## src/rtl/exc_pkg.sv

```systemverilog
// Shared types and helpers for the exception unit: FSM state encoding,
// well-known cause numbers and the priority-index width helper.
package exc_pkg;

  typedef enum logic [2:0] {
    IDLE,
    VEC_REQ,
    VEC_WAIT,
    REDIRECT,
    ERET_OUT
  } exc_state_t;

  localparam int CAUSE_OPCODE   = 0;
  localparam int CAUSE_OVERFLOW = 1;

  function automatic int idx_width(input int num_causes);
    return (num_causes > 1) ? $clog2(num_causes) : 1;
  endfunction

endpackage

```

## src/rtl/exc_priority_enc.sv

```systemverilog
// Lowest-index-first priority encoder; also flags when more than one
// request bit is set so the caller can record the dropped ones.
module exc_priority_enc
  import exc_pkg::*;
#(
  parameter int N  = 4,
  parameter int IW = idx_width(N)
) (
  input  logic [N-1:0]  req,
  output logic [IW-1:0] idx,
  output logic          any,
  output logic          multi
);

  // Scan from the top down so the lowest set bit is the last one written.
  always_comb begin
    idx = '0;
    for (int unsigned i = N; i > 0; i--) begin
      if (req[i-1]) idx = IW'(i - 1);
    end
  end

  assign any   = |req;
  assign multi = |(req & (req - N'(1)));

endmodule

```

## src/rtl/exception_unit.sv

```systemverilog
// Exception sequencer: arbitrates cause requests, captures EPC/Cause,
// fetches the handler address from the vector table and redirects the PC.
module exception_unit
  import exc_pkg::*;
#(
  parameter int WIDTH       = 32,
  parameter int NUM_CAUSES  = 4,
  parameter int VECTOR_BASE = 254,
  parameter int MEM_LATENCY = 1
) (
  input  logic                  clock,
  input  logic                  reset,
  input  logic [NUM_CAUSES-1:0] exc_req,
  input  logic [WIDTH-1:0]      pc_exc,
  input  logic                  eret,
  output logic                  mem_rd_req,
  output logic [WIDTH-1:0]      mem_rd_addr,
  input  logic [WIDTH-1:0]      mem_rd_data,
  output logic                  pc_load,
  output logic [WIDTH-1:0]      pc_next,
  output logic [WIDTH-1:0]      epc,
  output logic [WIDTH-1:0]      cause,
  output logic                  in_handler,
  output logic                  busy,
  output logic                  exc_lost
);

  localparam int IW = idx_width(NUM_CAUSES);
  localparam int CW = $clog2(MEM_LATENCY + 1);

  exc_state_t     state;
  logic [CW-1:0]  wait_cnt;
  logic [IW-1:0]  req_idx;
  logic           req_any;
  logic           req_multi;
  logic           unused_data;

  assign unused_data = ^mem_rd_data[WIDTH-1:8];

  exc_priority_enc #(
    .N  (NUM_CAUSES),
    .IW (IW)
  ) u_enc (
    .req   (exc_req),
    .idx   (req_idx),
    .any   (req_any),
    .multi (req_multi)
  );

  always_ff @(posedge clock) begin
    if (reset) begin
      state       <= IDLE;
      wait_cnt    <= '0;
      mem_rd_req  <= 1'b0;
      mem_rd_addr <= '0;
      pc_load     <= 1'b0;
      pc_next     <= '0;
      epc         <= '0;
      cause       <= '0;
      in_handler  <= 1'b0;
      busy        <= 1'b0;
      exc_lost    <= 1'b0;
    end else begin
      if (state != IDLE && req_any) exc_lost <= 1'b1;

      case (state)
        IDLE: begin
          if (in_handler && eret) begin
            pc_next    <= epc;
            in_handler <= 1'b0;
            pc_load    <= 1'b1;
            busy       <= 1'b1;
            state      <= ERET_OUT;
            if (req_any) exc_lost <= 1'b1;
          end else if (!in_handler && req_any) begin
            epc         <= pc_exc;
            cause       <= WIDTH'(req_idx);
            // Request/address are registered here so they are visible
            // throughout VEC_REQ.
            mem_rd_req  <= 1'b1;
            mem_rd_addr <= WIDTH'(VECTOR_BASE) + WIDTH'(req_idx);
            busy        <= 1'b1;
            state       <= VEC_REQ;
            if (req_multi) exc_lost <= 1'b1;
          end else if (req_any) begin
            exc_lost <= 1'b1;
          end
        end
        VEC_REQ: begin
          mem_rd_req <= 1'b0;
          wait_cnt   <= CW'(MEM_LATENCY - 1);
          state      <= VEC_WAIT;
        end
        VEC_WAIT: begin
          if (wait_cnt == '0) begin
            pc_next <= WIDTH'(mem_rd_data[7:0]);
            pc_load <= 1'b1;
            state   <= REDIRECT;
          end else begin
            wait_cnt <= wait_cnt - CW'(1);
          end
        end
        REDIRECT: begin
          pc_load    <= 1'b0;
          in_handler <= 1'b1;
          busy       <= 1'b0;
          state      <= IDLE;
        end
        ERET_OUT: begin
          pc_load <= 1'b0;
          busy    <= 1'b0;
          state   <= IDLE;
        end
        default: state <= IDLE;
      endcase
    end
  end

endmodule

```

## config.mk

```make
export PLATFORM = asap7
export DESIGN_NAME = exception_unit
export DESIGN_NICKNAME = d
export VERILOG_FILES = /design/src/rtl/exc_pkg.sv /design/src/rtl/exc_priority_enc.sv /design/src/rtl/exception_unit.sv
export SDC_FILE = /design/constraint.sdc
export NUM_CORES = 1
export LEC_CHECK = 0
export ABC_AREA = 1
export BUFFER_PORTS_ARGS = -buffer_cell BUFx2_ASAP7_75t_R
export CORE_MARGIN = 1.5
export CORE_UTILIZATION = 49
export CORNER = WC
export DETAILED_ROUTE_END_ITERATION = 8
export PLACE_DENSITY_LB_ADDON = 0.1
export SYNTH_ARGS = -nofsm -noshare
export SYNTH_HDL_FRONTEND = slang
export SYNTH_HIERARCHICAL = 1
export SYNTH_MINIMUM_KEEP_SIZE = 0
export SYNTH_SLANG_ARGS = --single-unit
```

## constraint.sdc

```tcl
# times in ps, capacitances in fF
create_clock -name clock -period 410 [get_ports clock]
set_input_delay 20.5 -clock clock [delete_from_list [all_inputs] [get_ports clock]]
set_output_delay 20.5 -clock clock [all_outputs]
set_load 2 [all_outputs]
```

==> flow_summary.yaml, run 1 <==
synth:
  synth_top_area_share_pct: 36.94
  synth_warnings: 33
  netlist_area_um2: 59.21
  synth.most_common_cell: "INVx1"
  synth_flop_cell: "DFFHQNx1"
  yosys-top-cells-area: "DFFHQNx1 (37%), OAI21x1 (13%), BUFx2 (8.6%), NAND3x1 (7.3%), INVx1 (6.3%)"
  syn_inst: 486
  async_flop_share_pct: 0
  synth_common_cells: "INVx1 (85), DFFHQNx1 (75), BUFx2 (70)"
  synth_area_leader_cell: "DFFHQNx1"
  yosysSeqAreaShare_pct: 36.94
  synth.avg_cell_area_um2: 0.1218
  synth_seq_cells: 75
  synth_cell_types: 26
drt:
  final_antenna_net_count: 0
  first_pass_iters: 4
  drc: 0
  drt_wl_total_um: 1265
  vias: 4265
  wl_per_cell_um: 1.628
  viasPerCell: 5.489
  drt_first_iter_violations: 48
grt:
  grt_pass1_wl_um: 2035
  grt_pass1_vias: 4344
  overflow: 0
  track_usage_pct: 7.985
  grt_max_degree: 44
sta:
  fin_crit_ps: 381.5
  tightest_slew_ps: 156.8
  finalSetupTns_ps: 0
  fmax_mhz: 2621
  skew_ps: 5.641
  slew_headroom_pct: 50.99
  finalCritPeriodShare_pct: 93.04
  hold_viol: 0
  maxSlewViolCount: 0
  finalSetupViolations: 0
  whs_ps: 4.108
  rsz0062_at_grt: "false"
layout:
  fin_nets: 764
  syn_to_final_growth_pct: 28.61
  antenna_cells: 0
  multi_input_area_um2: 25.95
  fin_util_pct: 64.32
  drive_above_1_share_pct: 42.18
  stdcell_count: 777
  seq_area_um2: 21.87
  fillers: 668
floorplan:
  die_x_um: 13.99
  die_h_um: 13.99
  rows: 40
  core-area_um2: 118.4
  io-pin-count: 204
  fp.dieArea_um2: 195.8
  start_util_pct: 50.01
critical_path:
  path_buf_inv: 2
  worst_setup_path_start_kind: "register"
  path_cells: "NAND2x2 > NOR2x1 > NAND2x2 > BUFx5 > OAI21x1 > BUFx2 > AOI21x1"
  required_ps: 476
  critPathArrivalTime_ps: 448
  reg2reg_slack_ps: 29
  path_max_fanout: 27
  cp_common_cell: "NAND2x2"
  crit_family: "simple AND/OR/NAND/NOR gates"
  path_class: "register to register"
  critPathSlowestCell: "DFFHQNx1"
  crit_path_end_kind: "register"
  cp_slowest_stage_delay_ps: 106
clock_tree:
  clk_path_buf_depth: 2
  clk_latency_ps: 91
  cts_htree_levels: 3
  numCtsBuffers: 9
  cts-resized-gates: 0
  holdBufCountCts: 89
  path_clk_slew_ps: 37
  root_buffer: "BUFx4"
  cts_tree: "done"
  cts.sinks: 75
  cts_setup_buffers: 0
place:
  dp_hpwl_um: 946.9
  port_buffers: 126
  place_congestion: 0.5168
  placed_cells: 673
pwr:
  power_density_mw_per_mm2: 6575
  peakVddDrop_v: 0.003769
  leakagePower_nw: 906.9
flow_run:
  drv_cap: 0
min_path:
  hp-class: "primary input to register"
status:
  status: "complete, no violations"
-- layout by cell type, fill, tap and decap left out, types with 2 or more instances in the layout --
cell / Yosys / final
INVx1: 85 / 85
TIELOx1: 1 / 53
AOI21x1: 25 / 25
OR3x1: 2 / 2
BUFx3: 12 / 2
BUFx2: 70 / 226
INVx2: 4 / 3
AO21x1: 3 / 3
BUFx4: 0 / 9
NAND3x1: 27 / 27
NOR2x2: 2 / 2
INVx3: 1 / 2
BUFx6f: 1 / 4
BUFx24: 0 / 2
AND2x2: 36 / 36
NOR2x1: 37 / 37
BUFx10: 0 / 2
DFFHQNx1: 75 / 75
NOR3x1: 8 / 8
NAND2x2: 2 / 2
OAI21x1: 68 / 68
NAND2x1: 17 / 17
-- worst register-to-register path, delay by kind of cell (launching register included) --
family / cells / stage delay [ps]
DFF: 1 / 106
and+or+nand+nor: 3 / 112
AOI/OAI and AO/OA: 2 / 43
buffers and inverters: 2 / 96
-- registers in the layout, indices dropped and copies added (netlist names) --
signal       flops
epc             32
pc_next         32
state            3
cause            2
busy             1
exc_lost         1
in_handler       1
mem_rd_addr      1
mem_rd_req       1
pc_load          1
-- layout make-up --
class / instances / area share [%]
well taps: 80 / 3.063
tie cells: 53 / 3.044
repair buffers: 232 / 22.69
multi-input cells: 232 / 34.08
inverters: 90 / 5.323
flip-flops and latches: 75 / 28.72
clock inverters: 1 / 0.09573
clock buffers: 14 / 2.987
-- logic make-up (layout without fill, tap and decap cells) --
logic type	Yosys count	count (layout)	share of synthesized area (%)
buffers and inverters	178	337	19.16
AND/OR/NAND/NOR	133	133	24.35
AO/OA/AOI/OAI	99	99	19.48
flip-flops	75	75	36.94
other	1	53	0.07387
-- worst paths after layout --
path	startpoint	end	depth (start not counted)
setup / recovery	state[0]$_SDFFE_PP0P_	exc_lost$_SDFF_PP0_	7
hold / removal	reset	epc[12]$_SDFFE_PP0P_	4
setup reg to reg	state[0]$_SDFFE_PP0P_	exc_lost$_SDFF_PP0_	7
hold reg to reg	epc[14]$_SDFFE_PP0P_	pc_next[14]$_SDFFE_PP0P_	1
-- power by group --
part           switching, mW  total, mW  internal (mW)
clock network         0.0607      0.149         0.0877
registers             0.0125      0.205          0.193
logic                 0.0819      0.147         0.0643
total                  0.155      0.501          0.345
-- per-stage QoR --
stage	area (µm²)	setup WS [ps]	power (mW)
after global placement	67.32	58.78	0.3463
after CTS	76.15	27.96	0.5035
after floorplan	61.48	70.37	0.3257
after global routing	76.15	12.03	0.5174
after detailed placement	67.32	55.17	0.3476
final	76.15	28.52	0.5007
-- routing by layer --
metal | global-route usage [%] | wire, µm | vias up
M7 | 0 | 0 | -
M5 | 3.432 | 86 | 0
M6 | 0 | 0 | 0
M1 | - | - | 1781
M2 | 16.00 | 458 | 2116
M4 | 3.504 | 129 | 115
M3 | 16.16 | 591 | 253
(Power assumes the default switching activity.)
==> run 2: changes to the inputs <==
Settings changed: RECOVER_POWER set to 100, SKIP_LAST_GASP set to 1.
==> run 2 against run 1 <==
  * Setup slack improved by 1.6 ps
  * Via count unchanged
  * Flip-flop and latch count unchanged
  * Register-to-register slack improved by 2 ps
  * Die area unchanged
  * Worst hold slack about the same
  * Cell count unchanged
  * Sequential power about the same
  * Critical endpoint is now pc_next[16]$_SDFFE_PP0P_
  * Largest cell class unchanged
==> flow_summary.yaml, run 2 (synthesis gave the netlist of run 1 again) <==
pwr:
  leakagePower_nw: 902.1
  switching_share_pct: 30.98
  seq_power_share_pct: 41.0
  p_comb_share_pct: 29.3
  clkPwrFrac_pct: 29.7
  power_density_mw_per_mm2: 6580
  p_int_mw: 0.3443
  switchingPower_mw: 0.1550
  peakVddDrop_v: 0.003768
floorplan:
  rows: 40
  io-pin-count: 204
  fp.dieArea_um2: 195.8
  die_x_um: 13.99
  die_h_um: 13.99
  start_util_pct: 50.01
  core-area_um2: 118.4
sta:
  tightest_slew_ps: 215.6
  rsz0062_at_grt: "false"
  fmax_mhz: 2633
  skew_ps: 5.567
  final.setup.worst_slack_ps: 30.16
  finalSetupViolations: 0
  maxSlewViolCount: 0
  hold_viol: 0
  finalCritPeriodShare_pct: 92.64
  slew_headroom_pct: 32.62
  fin_crit_ps: 379.8
  finalSetupTns_ps: 0
min_path:
  hold_depth: 4
  hp-start: "reset"
  hp-class: "primary input to register"
  whs_endpoint: "epc[12]$_SDFFE_PP0P_"
critical_path:
  path_class: "register to register"
  worst_setup_path_start_kind: "register"
  critPathSlowestCell: "DFFHQNx1"
  crit_family: "buffers and inverters"
  cp_slowest_stage_delay_ps: 106
  path_buf_inv: 2
  cp_common_cell: "OAI21x1"
  reg2reg_to: "pc_next[16]$_SDFFE_PP0P_"
  required_ps: 477
  crit_path_end_kind: "register"
  reg2reg_depth: 6
  critPathArrivalTime_ps: 447
  path_cells: "NAND2x2 > INVx1 > OAI21x1 > BUFx2 > NAND3x1 > OAI21x1"
  path_max_fanout: 16
  reg2reg_slack_ps: 30
  r2r-start: "state[0]$_SDFFE_PP0P_"
layout:
  layout_commonest_cell: "BUFx2"
  drive_above_1_share_pct: 42.04
  fin_nets: 764
  antenna_cells: 0
  reg_top3: "epc (32), pc_next (32), state (3)"
  syn_to_final_growth_pct: 28.39
  stdcell_count: 777
  most-common-layout-cells: "BUFx2 (229), INVx1 (86), DFFHQNx1 (75)"
drt:
  drt_wl_total_um: 1264
  m3_length_um: 590
  viasPerCell: 5.489
  wl_m2_um: 458
  final_antenna_net_count: 0
  dr_wl_m4_um: 129
  drt_first_iter_violations: 48
  first_pass_iters: 4
  drc: 0
  wl_per_cell_um: 1.627
  vias: 4265
place:
  place_congestion: 0.5168
  dp_hpwl_um: 946.9
  port_buffers: 126
  placed_cells: 673
  place_ws_ps: 55.17
flow_run:
  drv_cap: 0
clock_tree:
  cts_tree: "done"
  cts.sinks: 75
  root_buffer: "BUFx4"
  path_clk_slew_ps: 37
  clk_latency_ps: 91
  cts_htree_levels: 3
  clk_path_buf_depth: 2
  numCtsBuffers: 9
  cts_setup_buffers: 0
status:
  status: "complete, no violations"
grt:
  overflow: 0
  track_usage_pct: 7.985
  grt_max_degree: 44
  grt_pass1_wl_um: 2035
  grt_pass1_vias: 4344
-- run 2: cell type report --
| class | instances | area [µm²] |
|---|---|---|
| flip-flops and latches | 75 | 21.87 |
| clock buffers | 14 | 2.274 |
| inverters | 90 | 4.024 |
| multi-input cells | 232 | 25.95 |
| clock inverters | 1 | 0.07290 |
| repair buffers | 232 | 17.18 |
| fillers | 670 | 42.37 |
| tie cells | 53 | 2.318 |
| well taps | 80 | 2.333 |
-- run 2: what timing repair did --
action	in CTS	in global routing
endpoints found under the hold margin	43	0
hold buffers	89	0
gates resized for setup	0	0
-- run 2: worst max-delay path by stage --
stage | startpoint | endpoint | slack, ps | cells past startpoint
2_1_floorplan | state[2]$_SDFFE_PP0P_ | pc_next[0]$_SDFFE_PP0P_ | 70 | 6
3_3_place_gp | state[0]$_SDFFE_PP0P_ | epc[16]$_SDFFE_PP0P_ | 59 | 6
3_5_place_dp | state[0]$_SDFFE_PP0P_ | epc[10]$_SDFFE_PP0P_ | 55 | 6
4_1_cts | state[0]$_SDFFE_PP0P_ | epc[16]$_SDFFE_PP0P_ | 28 | 7
5_1_grt | state[0]$_SDFFE_PP0P_ | pc_next[6]$_SDFFE_PP0P_ | 12 | 6
6_report | state[0]$_SDFFE_PP0P_ | pc_next[16]$_SDFFE_PP0P_ | 30 | 6
-- run 2: worst min-delay path, stage by stage --
cell and delay (ps):
BUFx2 25, INVx4 35, OAI21x1 19, NOR2x1 15
-- run 2: power by group through the flow --
stage	Combinational, mW	Sequential (mW)	Clock [mW]
after CTS	0.148	0.205	0.150
after floorplan	0.115	0.211	0
after global routing	0.155	0.206	0.155
after global placement	0.134	0.212	0
final	0.146	0.205	0.148
after detailed placement	0.135	0.212	0
-- run 2: stage by stage --
step | power, mW | hold WS, ps | cell area, µm² | util (%)
after floorplan | 0.3257 | 30.51 | 61.48 | -
after global placement | 0.3463 | 58.96 | 67.32 | 56.86
after detailed placement | 0.3476 | 59.93 | 67.32 | 56.86
after CTS | 0.5035 | 0.2512 | 76.15 | 64.32
after global routing | 0.5170 | 0.6527 | 76.02 | 64.21
final | 0.5002 | 4.107 | 76.02 | 64.21
-- run 2: metal layers --
metal | GRT usage (%) | part of all wire, %
M7 | 0 | 0
M6 | 0 | 0
M5 | 3.432 | 6.8
M4 | 3.504 | 10
M3 | 16.16 | 47
M2 | 16.00 | 36
==> run 3: changes to the inputs <==
Settings changed: BUFFER_PORTS_ARGS -buffer_cell BUFx2_ASAP7_75t_R to -buffer_cell BUFx4_ASAP7_75t_R.
==> run 3 against run 2 <==
  * Global-route usage is essentially flat
  * Maximum frequency grew 3.1%
  * Register-to-register slack gained 12 ps
  * Clock skew is essentially flat
  * Power shrank 8.1%
  * Setup slack gained 12 ps
  * Clock-buffer cell count shrank 3
  * Cell count shrank 3.2%
  * Worst hold slack lost 2.0 ps
  * Highest routed layer unchanged
  * Sequential share of layout area shrank 0.31 points
==> flow_summary.yaml, run 3 (synthesis gave the netlist of run 1 again) <==
status:
  status: "complete, no violations"
drt:
  drt_wl_total_um: 1262
  viasPerCell: 5.596
  final_antenna_net_count: 0
  drt_first_iter_violations: 52
  drc: 0
  vias: 4208
  wl_per_cell_um: 1.678
  first_pass_iters: 2
layout:
  antenna_cells: 0
  stdcell_count: 752
  most-common-layout-cells: "BUFx4 (135), INVx1 (87), BUFx2 (76)"
  final_area_um2: 76.85
  syn_to_final_growth_pct: 29.80
  fin_nets: 739
  layout_commonest_cell: "BUFx4"
  drive_above_1_share_pct: 39.73
  fin_util_pct: 64.91
  reg_top3: "epc (32), pc_next (32), state (3)"
  fillers: 686
pwr:
  power_density_mw_per_mm2: 5983
  leakagePower_nw: 1003
  power_mw: 0.4598
  peakVddDrop_v: 0.003314
sta:
  finalCritPeriodShare_pct: 89.83
  fin_crit_ps: 368.3
  maxSlewViolCount: 0
  finalSetupViolations: 0
  whs_ps: 2.080
  final.setup.worst_slack_ps: 41.70
  tightest_slew_ps: 159.7
  slew_headroom_pct: 50.09
  rsz0062_at_grt: "false"
  finalSetupTns_ps: 0
  fmax_mhz: 2715
  skew_ps: 5.614
  hold_viol: 0
place:
  port_buffers: 126
  place_area_um2: 70.77
  place_congestion: 0.5181
  dp_hpwl_um: 949.1
  place_ws_ps: 53.58
  placed_cells: 671
critical_path:
  worst_setup_path_start_kind: "register"
  crit_path_end_kind: "register"
  reg2reg_depth: 6
  reg2reg_slack_ps: 42
  path_class: "register to register"
  path_max_fanout: 22
  critPathArrivalTime_ps: 436
  reg2reg_to: "pc_next[29]$_SDFFE_PP0P_"
  r2r-start: "state[0]$_SDFFE_PP0P_"
  required_ps: 477
clock_tree:
  numCtsBuffers: 9
  cts_setup_buffers: 0
  clk_path_buf_depth: 2
  clk_latency_ps: 91
  cts.sinks: 75
  cts_tree: "done"
  path_clk_slew_ps: 35
  root_buffer: "BUFx4"
  cts_htree_levels: 3
floorplan:
  io-pin-count: 204
  rows: 40
  start_util_pct: 50.01
  die_h_um: 13.99
  core-area_um2: 118.4
  fp.dieArea_um2: 195.8
  die_x_um: 13.99
grt:
  grt_pass1_wl_um: 2019
  grt_pass1_vias: 4275
  track_usage_pct: 7.937
  overflow: 0
  grt_max_degree: 44
flow_run:
  drv_cap: 0
min_path:
  whs_endpoint: "epc[25]$_SDFFE_PP0P_"
  hp-start: "pc_exc[25]"
  hold_depth: 4
  hp-class: "primary input to register"
==> run 3: cell count changes in the layout (fill, tap and decap cells not counted), sizes merged <==
| cell | change |
|---|---|
| BUF | -28 |
| INV | +3 |
==> run 3: worst max-delay path: stages, from the launching register on <==
cell      delay [ps]
DFFHQNx1         106
NAND2x2           44
INVx1             29
OAI21x1           18
BUFx3             91
NAND3x1           34
OAI21x1           17
==> run 3: layer usage <==
| layer | vias to the layer above | wire (µm) | global-route usage, % |
|---|---|---|---|
| M6 | 0 | 0 | 0 |
| M3 | 254 | 579 | 15.31 |
| M5 | 0 | 96 | 3.639 |
| M4 | 119 | 132 | 3.866 |
| M7 | - | 0 | 0 |
| M2 | 2104 | 453 | 16.23 |
| M1 | 1731 | - | - |
==> run 3: area by class of cell <==
class	count	area (µm²)	share of cell area, %
flip-flops and latches	75	21.87	28.46
tie cells	53	2.318	3.017
repair buffers	207	18.94	24.64
inverters	90	4.010	5.217
clock buffers	11	1.108	1.442
well taps	80	2.333	3.035
multi-input cells	232	25.95	33.77
clock inverters	4	0.3208	0.4174
==> run 3: repair_timing <==
item | in CTS | in global routing
hold buffers | 66 | 0
resized for setup | 0 | 0
endpoints found under the hold margin | 47 | 0
==> run 3: report_power, final <==
| group | internal, mW | total, mW | switching, mW |
|---|---|---|---|
| Clock | 0.0399 | 0.0984 | 0.0585 |
| Combinational | 0.0745 | 0.156 | 0.0806 |
| Sequential | 0.193 | 0.205 | 0.0125 |
==> run 3: worst max path at each step <==
stage,from,end,slack (ps),cells after the start
final,state[0]$_SDFFE_PP0P_,pc_next[29]$_SDFFE_PP0P_,42,6
after global routing,state[0]$_SDFFE_PP0P_,epc[0]$_SDFFE_PP0P_,21,6
after CTS,state[0]$_SDFFE_PP0P_,epc[25]$_SDFFE_PP0P_,49,6
after detailed placement,state[0]$_SDFFE_PP0P_,epc[25]$_SDFFE_PP0P_,54,6
after global placement,state[0]$_SDFFE_PP0P_,epc[17]$_SDFFE_PP0P_,58,6
after floorplan,state[2]$_SDFFE_PP0P_,pc_next[0]$_SDFFE_PP0P_,70,6
